$ cat src/rtl/cpu_defs_pkg.sv
// Shared RV32 core definitions: datapath widths, ALU opcodes and the ID/EX control bundle.
package cpu_defs_pkg;

    localparam int unsigned XLEN       = 32;
    localparam int unsigned REG_ADDR_W = 5;
    localparam int unsigned ALU_OP_W   = 5;

    localparam logic [ALU_OP_W-1:0] ALU_ADD  = 5'd0;
    localparam logic [ALU_OP_W-1:0] ALU_SUB  = 5'd1;
    localparam logic [ALU_OP_W-1:0] ALU_SLL  = 5'd2;
    localparam logic [ALU_OP_W-1:0] ALU_SLT  = 5'd3;
    localparam logic [ALU_OP_W-1:0] ALU_SLTU = 5'd4;
    localparam logic [ALU_OP_W-1:0] ALU_XOR  = 5'd5;
    localparam logic [ALU_OP_W-1:0] ALU_SRL  = 5'd6;
    localparam logic [ALU_OP_W-1:0] ALU_SRA  = 5'd7;
    localparam logic [ALU_OP_W-1:0] ALU_OR   = 5'd8;
    localparam logic [ALU_OP_W-1:0] ALU_AND  = 5'd9;
    localparam logic [ALU_OP_W-1:0] ALU_PASS = 5'd10;

    typedef struct packed {
        logic                  valid;
        logic                  rd_we;
        logic [REG_ADDR_W-1:0] rd_addr;
        logic                  mem_re;
        logic                  mem_we;
        logic [ALU_OP_W-1:0]   alu_op;
    } id_ex_ctrl_t;

endpackage

$ cat src/rtl/load_use_detect.sv
// Combinational load-use hazard term: a load in EX whose rd is read by the instruction in ID.
module load_use_detect import cpu_defs_pkg::*; (
    input  logic                  ex_valid,
    input  logic                  ex_mem_re,
    input  logic                  ex_rd_we,
    input  logic [REG_ADDR_W-1:0] ex_rd_addr,
    input  logic                  id_valid,
    input  logic                  id_rs1_re,
    input  logic [REG_ADDR_W-1:0] id_rs1_addr,
    input  logic                  id_rs2_re,
    input  logic [REG_ADDR_W-1:0] id_rs2_addr,
    output logic                  hazard_c
);

    logic ex_load_c;
    logic src_match_c;

    // x0 is never written, so a load targeting it cannot be a producer
    assign ex_load_c   = ex_valid & ex_mem_re & ex_rd_we & (ex_rd_addr != '0);
    assign src_match_c = (id_rs1_re & (id_rs1_addr == ex_rd_addr))
                       | (id_rs2_re & (id_rs2_addr == ex_rd_addr));
    assign hazard_c    = ex_load_c & id_valid & src_match_c;

endmodule

$ cat src/rtl/id_ex_reg.sv
// ID/EX pipeline register with load-use bubble insertion, flush, hold and a saturating bubble counter.
module id_ex_reg #(
    parameter int unsigned ALU_OP_W = 5,
    parameter int unsigned CNT_W    = 32
) (
    input  logic                clk,
    input  logic                rst,
    input  logic                hold_i,
    input  logic                flush_i,
    input  logic                valid_id_i,
    input  logic [31:0]         pc_id_i,
    input  logic                rs1_re_id_i,
    input  logic [4:0]          rs1_addr_id_i,
    input  logic [31:0]         rs1_data_id_i,
    input  logic                rs2_re_id_i,
    input  logic [4:0]          rs2_addr_id_i,
    input  logic [31:0]         rs2_data_id_i,
    input  logic [31:0]         imm_id_i,
    input  logic [ALU_OP_W-1:0] alu_op_id_i,
    input  logic                rd_we_id_i,
    input  logic [4:0]          rd_addr_id_i,
    input  logic                mem_re_id_i,
    input  logic                mem_we_id_i,
    output logic                valid_ex_o,
    output logic [31:0]         pc_ex_o,
    output logic [31:0]         rs1_data_ex_o,
    output logic [31:0]         rs2_data_ex_o,
    output logic [31:0]         imm_ex_o,
    output logic [ALU_OP_W-1:0] alu_op_ex_o,
    output logic                rd_we_ex_o,
    output logic [4:0]          rd_addr_ex_o,
    output logic                mem_re_ex_o,
    output logic                mem_we_ex_o,
    output logic                load_use_stall_o,
    output logic [CNT_W-1:0]    bubble_cnt_o
);

    import cpu_defs_pkg::*;

    localparam int unsigned CTRL_ALU_W = cpu_defs_pkg::ALU_OP_W;

    id_ex_ctrl_t      ctrl_q, ctrl_d;
    logic [XLEN-1:0]  pc_q, pc_d;
    logic [XLEN-1:0]  rs1_q, rs1_d;
    logic [XLEN-1:0]  rs2_q, rs2_d;
    logic [XLEN-1:0]  imm_q, imm_d;
    logic [CNT_W-1:0] cnt_q, cnt_d;
    logic             hazard_c;

    load_use_detect u_load_use_detect (
        .ex_valid    (ctrl_q.valid),
        .ex_mem_re   (ctrl_q.mem_re),
        .ex_rd_we    (ctrl_q.rd_we),
        .ex_rd_addr  (ctrl_q.rd_addr),
        .id_valid    (valid_id_i),
        .id_rs1_re   (rs1_re_id_i),
        .id_rs1_addr (rs1_addr_id_i),
        .id_rs2_re   (rs2_re_id_i),
        .id_rs2_addr (rs2_addr_id_i),
        .hazard_c    (hazard_c)
    );

    // A flushed or frozen pipe must not also freeze the front end
    assign load_use_stall_o = hazard_c & ~flush_i & ~hold_i & ~rst;

    // Next-state: flush > hold > bubble > normal load
    always_comb begin
        ctrl_d = ctrl_q;
        pc_d   = pc_q;
        rs1_d  = rs1_q;
        rs2_d  = rs2_q;
        imm_d  = imm_q;
        cnt_d  = cnt_q;

        if (flush_i || !hold_i) begin
            pc_d  = pc_id_i;
            rs1_d = rs1_data_id_i;
            rs2_d = rs2_data_id_i;
            imm_d = imm_id_i;
        end

        if (flush_i) begin
            ctrl_d = '0;
        end else if (!hold_i) begin
            ctrl_d.rd_addr = rd_addr_id_i;
            ctrl_d.alu_op  = CTRL_ALU_W'(alu_op_id_i);
            if (hazard_c) begin
                ctrl_d.valid  = 1'b0;
                ctrl_d.rd_we  = 1'b0;
                ctrl_d.mem_re = 1'b0;
                ctrl_d.mem_we = 1'b0;
                if (cnt_q != '1) begin
                    cnt_d = cnt_q + CNT_W'(1);
                end
            end else begin
                ctrl_d.valid  = valid_id_i;
                ctrl_d.rd_we  = rd_we_id_i  & valid_id_i;
                ctrl_d.mem_re = mem_re_id_i & valid_id_i;
                ctrl_d.mem_we = mem_we_id_i & valid_id_i;
            end
        end
    end

    always_ff @(posedge clk or posedge rst) begin
        if (rst) begin
            ctrl_q <= '0;
            pc_q   <= '0;
            rs1_q  <= '0;
            rs2_q  <= '0;
            imm_q  <= '0;
            cnt_q  <= '0;
        end else begin
            ctrl_q <= ctrl_d;
            pc_q   <= pc_d;
            rs1_q  <= rs1_d;
            rs2_q  <= rs2_d;
            imm_q  <= imm_d;
            cnt_q  <= cnt_d;
        end
    end

    assign valid_ex_o    = ctrl_q.valid;
    assign pc_ex_o       = pc_q;
    assign rs1_data_ex_o = rs1_q;
    assign rs2_data_ex_o = rs2_q;
    assign imm_ex_o      = imm_q;
    assign alu_op_ex_o   = ALU_OP_W'(ctrl_q.alu_op);
    assign rd_we_ex_o    = ctrl_q.rd_we;
    assign rd_addr_ex_o  = ctrl_q.rd_addr;
    assign mem_re_ex_o   = ctrl_q.mem_re;
    assign mem_we_ex_o   = ctrl_q.mem_we;
    assign bubble_cnt_o  = cnt_q;

endmodule

$ cat config.mk
export PLATFORM = ihp-sg13g2
export DESIGN_NAME = id_ex_reg
export DESIGN_NICKNAME = d
export VERILOG_FILES = /design/src/rtl/cpu_defs_pkg.sv /design/src/rtl/load_use_detect.sv /design/src/rtl/id_ex_reg.sv
export SDC_FILE = /design/constraint.sdc
export NUM_CORES = 1
export LEC_CHECK = 0
export ABC_AREA = 1
export BUFFER_PORTS_ARGS = -buffer_cell sg13g2_buf_2
export CAP_MARGIN = 5
export CELL_PAD_IN_SITES_DETAIL_PLACEMENT = 1
export CELL_PAD_IN_SITES_GLOBAL_PLACEMENT = 2
export CORE_MARGIN = 22
export CORE_UTILIZATION = 36
export CTS_BUF_LIST = sg13g2_buf_4 sg13g2_buf_8
export DETAILED_ROUTE_END_ITERATION = 12
export HOLD_SLACK_MARGIN = 0.15
export PLACE_DENSITY = 0.9
export SYNTH_ARGS = -nofsm -noshare
export SYNTH_HDL_FRONTEND = slang
export SYNTH_SLANG_ARGS = --single-unit
$ cat constraint.sdc
create_clock -name clk -period 5.85 [get_ports clk]
set_input_delay 1.17 -clock clk [delete_from_list [all_inputs] [get_ports clk]]
set_output_delay 1.17 -clock clk [all_outputs]
set_load 0.02 [all_outputs]
======== Yosys cells after proc, flatten, opt, wreduce, memory -nomap -nowiden ========
Cells that the tools add are included.
operators by class
  add/sub/neg operators ................... 1
  bitwise logic cells ..................... 17
  reduce and logical (&&, ||, !) cells .... 4
  mux-type cells .......................... 4
  equal/unequal tests ..................... 4
operators with widths
  cell                                                                     count
  32-bit by 1-bit adder with 32-bit output, second input constant          1
  32-bit inequality test, second input constant                            1
  14-bit 2-to-1 mux                                                        2
  1-bit bitwise AND                                                        13
  5-bit equality test                                                      2
  5-bit nonzero test                                                       1
  2-bit 2-to-1 mux                                                         2
  4-bit AND reduction                                                      1
  1-bit NOT                                                                3
  2-bit by 1-bit inequality test with 1-bit output, second input constant  1
  1-bit logical NOT                                                        1
  1-bit logical OR                                                         1
  1-bit bitwise OR                                                         1
storage, ports and cells
  logic and storage cells ................. 41
  register bits ........................... 174
  output and inout port bits .............. 175

======== Depth between registers and ports, before layout ========
Gate-level depths: netlist of the first run.
  depth after elaboration ................. 8
  gate-level depth with buffers ........... 15

======== Modules after synthesis ========
Synthesis of the first run repeated with hierarchy kept, for this count alone.
unflattened totals
  cells, all modules ...................... 608
  area total of the unflattened synthesis .. 13455.6 um^2
modules (own cells, without submodules)
  module           sequential area each (um^2)  cells an instance  area each (um^2)  instances
  id_ex_reg        8524.1                       566                13065.5           1
  load_use_detect  0.0                          42                 390.1             1

======== Worst setup path before layout of the first run ========
OpenSTA, ideal clock, no wires.
  kind .................................... input port to output port
  from .................................... input port rs1_addr_id_i[1]
  to ...................................... output port load_use_stall_o
  buffers on the path ..................... 1
  data required time ...................... 4680 ps
  slack ................................... 2613 ps
  cell stages on the path ................. 11
  data arrival time ....................... 2067 ps
  cell sequence ........................... inv_1 -> a22oi_1 -> o21ai_1 -> nor4_1 -> nand4_1 -> nand2_1 -> nand2_1 -> nor2b_2 -> inv_1 -> buf_1 -> nor2_1
between the ends
  word-level cells in the longest chain between the ends .. 7
ends and longest elaborated chain
  element                         RTL line               RTL
  start, declared                 id_ex_reg.sv:13        input logic [4:0] rs1_addr_id_i,
  5-bit equality test             load_use_detect.sv:20  assign src_match_c = (id_rs1_re & (id_rs1_addr == ex_rd_addr))
  1-bit bitwise AND               load_use_detect.sv:20
  1-bit bitwise OR                load_use_detect.sv:21  | (id_rs2_re & (id_rs2_addr == ex_rd_addr));
  1-bit bitwise AND               load_use_detect.sv:22  assign hazard_c = ex_load_c & id_valid & src_match_c;
  1-bit bitwise AND (3 in a row)  id_ex_reg.sv:64        assign load_use_stall_o = hazard_c & ~flush_i & ~hold_i & ~rst;
  end, declared                   id_ex_reg.sv:34        output logic load_use_stall_o,
Every way passes these cells.

======== Final worst setup path of the first run ========
Same ends and word-level chain as after synthesis.

==> results list, run 1 <==
- Startpoint of the worst hold path: mem_we_ex_o
- Length of routed wiring on Metal2: 17,840 um
- By startpoint and endpoint, the worst setup path is classified as input port to primary output.
* Via count: 5,728
- Remaining routing DRC violations: 0
- The number of nets in the synthesized netlist is 773.
* Number of hold-repair buffers added at the cts stage: 0
* Cells resized by post-CTS repair: 0
- Clock transition at the register clock pins on the worst setup and hold paths after CTS: 30 ps
- Design area: 18,010 um2
- Of the synthesized area, sequential elements account for 0.6238.
- Number of top-level pins: 333
- Number of fill cells in the layout: 2,453
* Antenna cell count: 0
* Final TNS setup: 0 ps
* Placeable core area: 37,480 um2
* P&R area growth vs syn: 31.79%
- Starting density of the core: 0.3646
* Total Metal4 wirelength after detailed routing: 217 um
* Buffer depth of the longest clock path: 3
* CP Max Fanout: 8
* Leakage Power: 1251 nW
- Cell Rows: 51
* Clock Latency Late Sink: 310 ps
* Initial antenna violation count: 0
- Residual overflow from global routing: 0
- Biggest area contributors in the synthesized netlist: sg13g2_dfrbpq_1, sg13g2_mux2_1, sg13g2_nand2_1, sg13g2_nand2_2, sg13g2_nand3_1
- Commonest cells in the netlist: sg13g2_dfrbpq_1, sg13g2_mux2_1, sg13g2_nand2_1, sg13g2_inv_1, sg13g2_nand2_2
- Cell count of the worst reg-to-reg path: 14
- The setup check on the worst reg-to-reg path leaves a slack of 2870 ps.
- VDD sags by at most 2404 uV.
- Number of placed instances with taps included: 980
* Routed vias/inst: 5.492
- The worst path in the final design needs a cycle of 3562 ps, including I/O delays and setup.
- Failing checks: fanout limit
- Dividing the synthesized area by the synthesized cell count gives 22.22 um2.
- Slowest-stage cell, CP: sg13g2_nor2b_2
- Terminus of the critical flop-to-flop path: bubble_cnt_o[5]
- Startpoint types: input port
* TritonCTS clock tree: built
- The sequential cells in the finished layout cover a total of 8524 um2.
- The netlist uses 25 different library cells.
- The tool flagged a number of max-cap violations equal to 0.
* Number of register bits inferred by synthesis: 174
- Worst hold slack across all endpoints: 292.2 ps
- Final Skew: 10.77 ps
- Sum of Metal3 wire segment lengths after detailed routing: 17,300 um
- Entering global routing, the biggest net connects 17 pins.
* TritonCTS buffer count: 49
- Setup violations remaining at the end of the flow were counted as 0.
- Number of global-route vias before repair: 6,624
- Summing all multi-input logic gate instances after layout gives 4532 um2.
- WHS Path Cells: 2
* Leading cell type by number of instances after synthesis: sg13g2_dfrbpq_1
- CTS sink count: 174
- In this run the post-CTS setup repair buffer count came out at 0.
- Cell chosen for the clock root: sg13g2_buf_8
- In the global route stage, overall resource usage came out at 0.08128.
* H-Tree Depth: 5
- Starting DRC count in detailed routing: 201
- Die Footprint: 57,040 um2
* Synthesized instance count: 615
* Hold Path Sink: mem_we_ex_o
- Gp weighted congestion: 0.6295
- For this run, the number of Yosys warnings is 1.
* Detailed placement HPWL: 29,160 um
- Area post-placement: 16,780 um2
- Most used flip-flop cell after synthesis: sg13g2_dfrbpq_1
* Number of nets with antenna violations after detailed routing: 0
- Dividing the final minimum period by the clock period gives 0.6089.
* Total detailed-routing wirelength: 35,360 um
* Yosys top cell area share: 0.6238
* Endpoint class of the critical path: primary output
* FF-to-FF Start: bubble_cnt_o[0]
- The first global-routing pass estimated 51,510 um of wire.
- Max-fanout violation count: 1
- Well-Tap Cells: 0
* DRT Pass-1 Iters: 4
- Measured slew at the worst slew-check pin: 372.6 ps
- The synthesized design spends more area on one cell type than any other, namely sg13g2_dfrbpq_1.
- At the worst endpoint, the arrival time is 2390 ps.
- Excluding fillers, the count of instances in the completed layout stands at 1,043.
- Outcome: complete, but fails checks
- Total of buffers placed on input and output ports: 332
- Worst stage delay on the critical path: 200 ps
- Die Span Y: 238.8 um
- Walking the worst path, the cells encountered are buf_2 -> inv_1 -> a22oi_1 -> o21ai_1 -> nor4_1 -> nand4_1 -> nand2_1 -> nand2_1 -> nor2b_2 -> inv_1 -> nor2_1 -> buf_2.
- Based on the critical path, the design can be clocked at up to 280.7 MHz.
* Power density normalized to cell area: 162.3 nW/um2
- Of the cells placed in the final design, the portion with a size suffix greater than 1 is 0.4094.
* Chip Width: 238.8 um
- Max-slew headroom at the worst pin: 0.8514
- Setup repair after global routing left no endpoint under its margin.
- Final routed wire length divided by cell count: 33.90 um
- Hold/Removal Path Class: flop to flop
- The final layout contains 1,189 nets.
- Final max-slew violation count: 0
- For the worst setup path, the data required time is 4680 ps.
* Number of failing hold endpoints at the final stage: 0
- In this run the cell area of the synthesized design comes to 13,660 um2.
==> metal layers <==
metal   share of wire  GRT usage
Metal2           0.50     0.1866
Metal5              0          0
Metal4         0.0061          0
Metal3           0.49     0.1428
==> per-stage QoR <==
step | setup slack, ps | total power [mW] | util
after floorplan | 1515 | 1.842 | -
after global placement | 2269 | 1.953 | 0.4476
after detailed placement | 2250 | 1.958 | 0.4476
after CTS | 2248 | 2.942 | 0.4805
after global routing | 1985 | 3.013 | 0.4805
final | 2288 | 2.923 | 0.4805
==> cells by family (layout without fill, tap and decap cells) <==
| logic type | Yosys count | count (layout) | synth area share |
|---|---|---|---|
| AO/OA/AOI/OAI | 28 | 28 | 0.01952 |
| XOR/XNOR | 13 | 13 | 0.01381 |
| buffers and inverters | 77 | 505 | 0.04448 |
| flip-flops | 174 | 174 | 0.6238 |
| multiplexers | 128 | 128 | 0.1700 |
| AND/OR/NAND/NOR | 195 | 195 | 0.1284 |
==> power breakdown <==
| part | total (mW) | switching, mW | internal, mW |
|---|---|---|---|
| combinational | 0.245 | 0.126 | 0.119 |
| sequential | 1.70 | 0.0270 | 1.67 |
| clock | 0.981 | 0.359 | 0.620 |
==> cell usage in the layout (no fill, tap or decap), types with 8 or more instances in the layout <==
cell type,instances
sg13g2_nand4_1,10
sg13g2_nand3_1,35
sg13g2_nor3_1,8
sg13g2_dfrbpq_1,174
sg13g2_xnor2_1,10
sg13g2_nor2_1,19
sg13g2_nand2_1,64
sg13g2_buf_8,49
sg13g2_mux2_1,128
sg13g2_inv_1,64
sg13g2_o21ai_1,20
sg13g2_nand2_2,40
sg13g2_buf_1,60
sg13g2_buf_2,332
==> flip-flops by register name, summed over array words and instances, names as in the netlist <==
name and cells:
valid_ex_o 1, rd_addr_ex_o 5, rs1_data_ex_o 32, rs2_data_ex_o 32
rd_we_ex_o 1, mem_re_ex_o 1, mem_we_ex_o 1, pc_ex_o 32
alu_op_ex_o 5, imm_ex_o 32, bubble_cnt_o 32
==> worst max path at each step <==
stage | cells after the start | slack, ps | from | to
after floorplan | 1 | 1520 | rst | alu_op_ex_o[0]
after global placement | 12 | 2270 | rs1_addr_id_i[1] | load_use_stall_o
after detailed placement | 12 | 2250 | rs1_addr_id_i[1] | load_use_stall_o
after CTS | 12 | 2250 | rs1_addr_id_i[1] | load_use_stall_o
after global routing | 12 | 1980 | rs1_addr_id_i[1] | load_use_stall_o
final | 12 | 2290 | rs1_addr_id_i[1] | load_use_stall_o
==> area by class of cell <==
class,instances,share of cell area
sequential,174,0.4734
multi-input combinational,364,0.2517
timing repair buffer,392,0.1914
clock buffer,49,0.06418
inverter,50,0.01511
clock inverter,14,0.004232
==> critical path, delay by kind of cell <==
kind | cells | cell delay (ps)
AND/OR/NAND/NOR | 6 | 710
AO/OA/AOI/OAI | 2 | 130
buffers and inverters | 4 | 390
Note: power is estimated with default switching activity, not from simulation.
==> run 2: changes to the inputs <==
ABC_AREA = 0   (was 1)
CORE_UTILIZATION = 34   (was 36)
PLACE_DENSITY = 0.85   (was 0.9)
clock period = 3.7 ns   (was 5.85 ns; I/O delays follow)
==> run 2 against run 1 <==
The flow still finishes with violations (fanout limit). Sequential cell count unchanged. Combinational power up 62%. Power rose by 58%. Final cell count down 12%. Utilization shrank 1.8 points. First-iteration DRC count is 2.0% lower. Wire length shrank 3.8%. Clock power up 57%. Sequential share of layout area increased by 2.1 points. Critical path depth is 7 lower. Setup slack worse by 1200 ps.
==> results list, run 2 <==
- Residual overflow from global routing: 0 (unchanged)
- Total standard cell area after synthesis: 12,760 um2 (was 13,660 um2)
- The area share of the leading cell type in the synthesized netlist came to 0.6681 (was 0.6238).
* CTS sink count: 174 (unchanged)
- Setup repair after global routing missed its margin: no (unchanged).
* Proportion of synthesized chip area in sequential cells: 0.6681 (was 0.6238)
- PnR Total Power: 4.623 mW (was 2.923 mW)
- The post-synthesis net count is 644 (was 773).
* All-layer global routing usage: 0.07825 (was 0.08128)
- Outcome: complete, but fails checks (unchanged)
* P&R area growth vs syn: 35.04% (was 31.79%)
- The total die area came to 56,510 um2 (was 57,040 um2).
- Power density normalized to cell area: 268.3 nW/um2 (was 162.3 nW/um2)
* Post-synth top area cell: sg13g2_dfrbpq_1 (unchanged)
* Post-synth cell types: 26 (was 25)
* Remaining routing DRC violations: 0 (unchanged)
- Cells resized by post-CTS repair: 0 (unchanged)
* Number of register bits inferred by synthesis: 174 (unchanged)
* Leading cell type in the layout, fill and taps excluded: sg13g2_buf_2 (unchanged)
- The cell at the root of the clock tree is sg13g2_buf_8 (unchanged).
- The number of nets in the final layout was 1,060 (was 1,189).
- The pre-CTS setup slack came to 1111 ps (was 2250 ps).
- Of the available clock period, the critical path in the final layout requires 0.6937.
- The per-instance average area after synthesis came to 26.25 um2 (was 22.22 um2).
- The kind of capture point of the worst setup path is a primary output (unchanged).
- The final weighted congestion in routability-driven placement was 0.6183 (was 0.6295).
* Most used flip-flop cell after synthesis: sg13g2_dfrbpq_1 (unchanged)
- Final Skew: 14.33 ps (was 10.77 ps)
- The final antenna diode count is 0 (unchanged).
- The H-tree depth is 5 (unchanged).
- DRT Pass-1 Iters: 4 (unchanged)
- Most frequent cells in the layout: sg13g2_buf_2, sg13g2_dfrbpq_1, sg13g2_mux2_1 (unchanged)
* Final setup violation count: 0 (unchanged)
* First-pass GRT wire length: 48,630 um (was 51,510 um)
- Measured slew at the worst slew-check pin: 470.3 ps (was 372.6 ps)
* Initial antenna violation count: 0 (unchanged)
* CP Max Fanout: 7 (was 8)
- The data arrival time of the worst path is 1830 ps (was 2390 ps).
- Hold/Removal Path Class: flop to flop (unchanged)
- Number of failing hold endpoints at the final stage: 0 (unchanged)
* Detailed placement HPWL: 27,870 um (was 29,160 um)
- Worst Setup Slack, final: 1133 ps (was 2288 ps)
- Die Span Y: 237.7 um (was 238.8 um)
* Max IR drop VDD: 3982 uV (was 2404 uV)
* Post-layout min period: 2567 ps
- The sort of element at the start of the critical path was an input port (unchanged).
- Well-Tap Cells: 0 (unchanged)
* Pin count of the biggest net entering global routing: 17 (unchanged)
- Starting DRC count in detailed routing: 197 (was 201)
- Chip Width: 237.7 um (was 238.8 um)
- Maximum frequency from static timing analysis: 389.6 MHz
* Routed vias/inst: 5.759 (was 5.492)
* Total detailed-routing wirelength: 34,030 um (was 35,360 um)
* Max-Cap Viols: 0 (unchanged)
- The worst-case headroom to the max-slew limit was 0.8124 (was 0.8514).
* Biggest area contributors in the synthesized netlist: sg13g2_dfrbpq_1, sg13g2_mux2_1, sg13g2_xnor2_1, sg13g2_buf_1, sg13g2_nand2_1 (was sg13g2_dfrbpq_1, sg13g2_mux2_1, sg13g2_nand2_1, sg13g2_nand2_2, sg13g2_nand3_1)
* Area post-placement: 16,000 um2 (was 16,780 um2)
- Data required time of the worst path: 2960 ps (was 4680 ps)
* Number of global-route vias before repair: 5,905 (was 6,624)
- The standard-cell row count came to 51 (unchanged).
* Buffer depth of the longest clock path: 3 (unchanged)
* Final TNS setup: 0 ps (unchanged)
* Via count: 5,264 (was 5,728)
- Share of cells above drive strength 1: 0.4245 (was 0.4094)
- Leakage Power: 1306 nW (was 1251 nW)
* Number of hold-repair buffers added at the cts stage: 0 (unchanged)
- The CTS tree was built (unchanged).
- The average wire length per cell after detail routing is 37.23 um (was 33.90 um).
- Number of nets with antenna violations after detailed routing: 0 (unchanged)
- Failing checks: fanout limit (unchanged)
* Placeable core area: 37,290 um2 (was 37,480 um2)
- Commonest cells in the netlist: sg13g2_dfrbpq_1, sg13g2_mux2_1, sg13g2_xnor2_1, sg13g2_buf_1, sg13g2_nand2_1 (was sg13g2_dfrbpq_1, sg13g2_mux2_1, sg13g2_nand2_1, sg13g2_inv_1, sg13g2_nand2_2)
* Design area: 17,230 um2 (was 18,010 um2)
- The number of warnings reported in the yosys synthesis log is 1 (unchanged).
- Leading cell type by number of instances after synthesis: sg13g2_dfrbpq_1 (unchanged)
- The gate count after technology mapping is 486 (was 615).
- Final max-slew violation count: 0 (unchanged)
- The number of top-level pins is 333 (unchanged).
- The number of max-fanout violations in the final report is 1 (unchanged).
* Clock transition at the register clock pins on the worst setup and hold paths after CTS: 20 ps (was 30 ps)
- Total of buffers placed on input and output ports: 332 (unchanged)
* TritonCTS buffer count: 49 (unchanged)
- Starting density of the core: 0.3421 (was 0.3646)
- Post-CTS setup buffer count: 0 (unchanged)
- Clock Latency Late Sink: 310 ps (about the same)
- The worst setup path category is input port to primary output (unchanged).
* Number of fill cells in the layout: 2,397 (was 2,453)
-- run 2: changes by cell type after synthesis, moves of 15 or more --
cell and change:
sg13g2_inv_1 -43, sg13g2_nand2_1 -40, sg13g2_nand2_2 -40, sg13g2_nand3_1 -22, sg13g2_nor2_1 -15, sg13g2_o21ai_1 -15
sg13g2_xnor2_1 +18
-- run 2: path summary, 6_finish.rpt --
| kind | startpoint | to | slack [ps] | depth (start not counted) |
|---|---|---|---|---|
| worst max-delay path | flush_i | load_use_stall_o | 1130 | 5 |
| worst min-delay path | bubble_cnt_o[3] | bubble_cnt_o[3] | 290 | 1 |
| worst max register to register | bubble_cnt_o[2] | bubble_cnt_o[26] | 1960 | 6 |
| worst min register to register | bubble_cnt_o[3] | bubble_cnt_o[3] | 290 | 1 |
| max in group asynchronous | rst | rs2_data_ex_o[12] | 2040 | 6 |
| min in group asynchronous | rst | pc_ex_o[4] | 750 | 2 |
-- run 2: cell type report --
| class | count | area [um2] | share of cell area |
|---|---|---|---|
| sequential | 174 | 8524 | 0.4947 |
| multi-input combinational | 280 | 3999 | 0.2321 |
| clock buffer | 49 | 1156 | 0.06708 |
| inverter | 7 | 39.92 | 0.002317 |
| timing repair buffer | 390 | 3435 | 0.1993 |
| clock inverter | 14 | 76.20 | 0.004423 |
-- run 2: metrics by stage --
stage                     utilization  instances  hold WS, ps
after floorplan                     -        486        320.4
after global placement         0.4290        851        273.3
after detailed placement       0.4290        851        285.6
after CTS                      0.4620        914        295.8
after global routing           0.4620        914        311.1
final                          0.4620        914        291.8
-- run 2: kinds of logic (layout without fill, tap and decap cells) --
group / Yosys count / in the layout / share of synthesized area
mux: 129 / 129 / 0.1834
buf+inv: 32 / 460 / 0.01849
simple gates: 94 / 94 / 0.07238
flops: 174 / 174 / 0.6681
xor+xnor: 39 / 39 / 0.04437
compound gates: 18 / 18 / 0.01322
-- run 2: routing by layer --
metal	wire length (um)	global-route usage	vias to the layer above	share of wire
Metal1	-	-	2685	-
Metal2	18490	0.1918	2537	0.54
Metal3	15270	0.1280	42	0.45
Metal4	263	0	0	0.0077
Metal5	0	0	-	0
-- run 2: critical path, cell delays in order --
cell            delay [ps]
sg13g2_buf_2            90
sg13g2_nor3_1          210
sg13g2_nand4_1         470
sg13g2_nor3_1          170
sg13g2_buf_2           150
-- run 2: report_power, final --
group	switching, mW	internal [mW]	total, mW
Clock	0.559	0.981	1.54
Combinational	0.206	0.192	0.398
Sequential	0.0419	2.64	2.68
==> run 3: changes to the inputs <==
clock period = 2.65 ns   (was 3.7 ns; I/O delays follow)
==> run 3 against run 2 <==
The run still ends with fanout limit unresolved. Combinational power increased by 42%. Final cell count increased by 0.33%. Setup slack worse by 480 ps. Power increased by 40%. Via count shrank 2.3%. Clock-buffer cell count did not move. Sequential share of layout area shrank 0.28 points. Largest cell class unchanged. Die area did not move. Clock skew shrank 9.7 ps.
==> results list, run 3 (synthesis gave the netlist of run 2 again) <==
- The detailed-routed wire length on Metal3 was 15,300 um (was 15,270 um).
- The CTS tree is built (unchanged).
- The total clock buffers created by CTS came to 49 (unchanged).
- The total vias in the final route came to 5,142 (was 5,264).
- Startpoint of the worst hold path: mem_we_ex_o (was bubble_cnt_o[3])
- The most frequent standard cell in the layout excluding fill and tap cells is sg13g2_buf_2 (unchanged).
* Final routed wire length divided by cell count: 37.41 um (was 37.23 um)
* Hold/Removal Path Class: flop to flop (unchanged)
- Die Span Y: 237.7 um (unchanged)
- Cell Rows: 51 (unchanged)
- The count of filler cells inserted in the layout was 2,418 (was 2,397).
- Max-fanout violation count: 1 (unchanged)
- Area taken by flip-flops and latches: 8524 um2 (unchanged)
- Chip Width: 237.7 um (unchanged)
* Arrival @ worst endpoint: 1470 ps (was 1830 ps)
- The final weighted congestion in routability-driven placement is 0.6206 (was 0.6183).
* Starting density of the core: 0.3421 (unchanged)
- Cells resized by post-CTS repair: 0 (unchanged)
* Placeable core area: 37,290 um2 (unchanged)
* Setup repair after global routing missed its margin: no (unchanged)
- The total global-route track usage is 0.07926 (was 0.07825).
* H-Tree Depth: 5 (unchanged)
- Footprint of the multi-input gates: 3999 um2 (unchanged)
- Final setup violation count: 0 (unchanged)
* Remaining routing DRC violations: 0 (unchanged)
- Max-Cap Viols: 0 (unchanged)
- Well-Tap Cells: 0 (unchanged)
* Worst Setup Slack, final: 650.3 ps (was 1133 ps)
- The post-cts hold buffer count was 0 (unchanged).
- The power per standard cell area was 373.7 nW/um2 (was 268.3 nW/um2).
- Maximum frequency from static timing analysis: 500.1 MHz
- The pre-CTS setup slack was 592.7 ps (was 1111 ps).
- The final wirelength is 34,310 um (was 34,030 um).
- The Metal4 routed wirelength is 216 um (was 263 um).
* Max IR drop VDD: 5117 uV (was 3982 uV)
- Final max-slew violation count: 0 (unchanged)
- The maximum number of pins on one net before global-route repair is 17 (unchanged).
* Most frequent cells in the layout: sg13g2_buf_2, sg13g2_dfrbpq_1, sg13g2_mux2_1 (unchanged)
* Final Skew: 4.648 ps (was 14.33 ps)
* First-pass GRT wire length: 49,400 um (was 48,630 um)
- Outcome: complete, but fails checks (unchanged)
* Final TNS setup: 0 ps (unchanged)
- The cell at the root of the clock tree is sg13g2_buf_8 (unchanged).
- Failing checks: fanout limit (unchanged)
- CP Max Fanout: 7 (unchanged)
- The clock transition at the registers of the reported paths was 30 ps (was 20 ps).
- Max-slew headroom at the worst pin: 0.8240 (was 0.8124)
- The initial detailed-routing violation count was 152 (was 197).
- Initial antenna violation count: 0 (unchanged)
* Number of nets with antenna violations after detailed routing: 0 (unchanged)
- PnR Total Power: 6.475 mW (was 4.623 mW)
- The worst setup path category was input port to primary output (unchanged).
* Startpoint types: input port (unchanged)
- The hold violation total from the final report came to 0 (unchanged).
- Design area: 17,330 um2 (was 17,230 um2)
- DRT Pass-1 Iters: 4 (unchanged)
- Leakage Power: 1295 nW (was 1306 nW)
* Endpoint class of the critical path: primary output (unchanged)
- The total die area was 56,510 um2 (unchanged).
* Number of top-level pins: 333 (unchanged)
* Final clock period utilization by the worst path: 0.7546
- Routed vias/inst: 5.607 (was 5.759)
- The number of buffers inserted by port buffering is 332 (unchanged).
* Post-CTS setup buffer count: 0 (unchanged)
- Buffer depth of the longest clock path: 3 (unchanged)
* Data required time of the worst path: 2120 ps (was 2960 ps)
- The wire length on Metal2 came to 18,790 um (was 18,490 um).
* Clock Latency Late Sink: 300 ps (was 310 ps)
- The placed wire-length estimate after detailed placement is 28,090 um (was 27,870 um).
* Area post-placement: 16,100 um2 (was 16,000 um2)
- Residual overflow from global routing: 0 (unchanged)
* Final Net Count: 1,063 (was 1,060)
- The fraction of layout cells with a size suffix above 1 is 0.4395 (was 0.4245).
* FF-to-FF Start: bubble_cnt_o[1] (was bubble_cnt_o[2])
- Launching instance or port of the critical path: rs2_addr_id_i[1] (was flush_i)
* Number of global-route vias before repair: 5,835 (was 5,905)
- Counting I/O delays and the setup requirement, the final critical path takes 2000 ps.
- The clock sink count is 174 (unchanged).
- Measured slew at the worst slew-check pin: 441.2 ps (was 470.3 ps)
* P&R area growth vs syn: 35.81% (was 35.04%)
* Antenna cell count: 0 (unchanged)
## run 3: final timing paths
check,to,slack (ps),depth (start not counted)
max,load_use_stall_o,650,6
min,mem_we_ex_o,290,2
max reg2reg,bubble_cnt_o[26],920,6
min reg2reg,mem_we_ex_o,290,2
max in group asynchronous,rs2_data_ex_o[29],1440,5
min in group asynchronous,bubble_cnt_o[24],510,2
## run 3: metal layers
metal,track usage,vias up,part of all wire
Metal1,-,2690,-
Metal2,0.1967,2434,0.55
Metal5,0,-,0
Metal3,0.1277,18,0.45
Metal4,0,0,0.0063
## run 3: critical path, stage by stage
cell and delay, ps:
sg13g2_buf_2 60, sg13g2_xor2_1 100, sg13g2_nor4_1 190, sg13g2_a22oi_1 300, sg13g2_nor3_1 150, sg13g2_buf_2 140
## run 3: per-stage QoR
| stage | util | hold WS (ps) | std cells |
|---|---|---|---|
| 6_report | 0.4647 | 287.8 | 917 |
| 5_1_grt | 0.4647 | 302.8 | 917 |
| 4_1_cts | 0.4647 | 286.4 | 917 |
| 3_5_place_dp | 0.4316 | 278.6 | 854 |
| 3_3_place_gp | 0.4314 | 272.4 | 853 |
| 2_1_floorplan | - | 320.4 | 486 |
## run 3: area by class of cell
| type | count | area share |
|---|---|---|
| multi-input combinational | 280 | 0.2308 |
| clock buffer | 49 | 0.06670 |
| inverter | 7 | 0.002304 |
| timing repair buffer | 393 | 0.2039 |
| sequential | 174 | 0.4919 |
| clock inverter | 14 | 0.004398 |
## run 3: power by group
part	internal (mW)	switching (mW)
Clock	1.37	0.793
Sequential	3.69	0.0583
Combinational	0.275	0.289
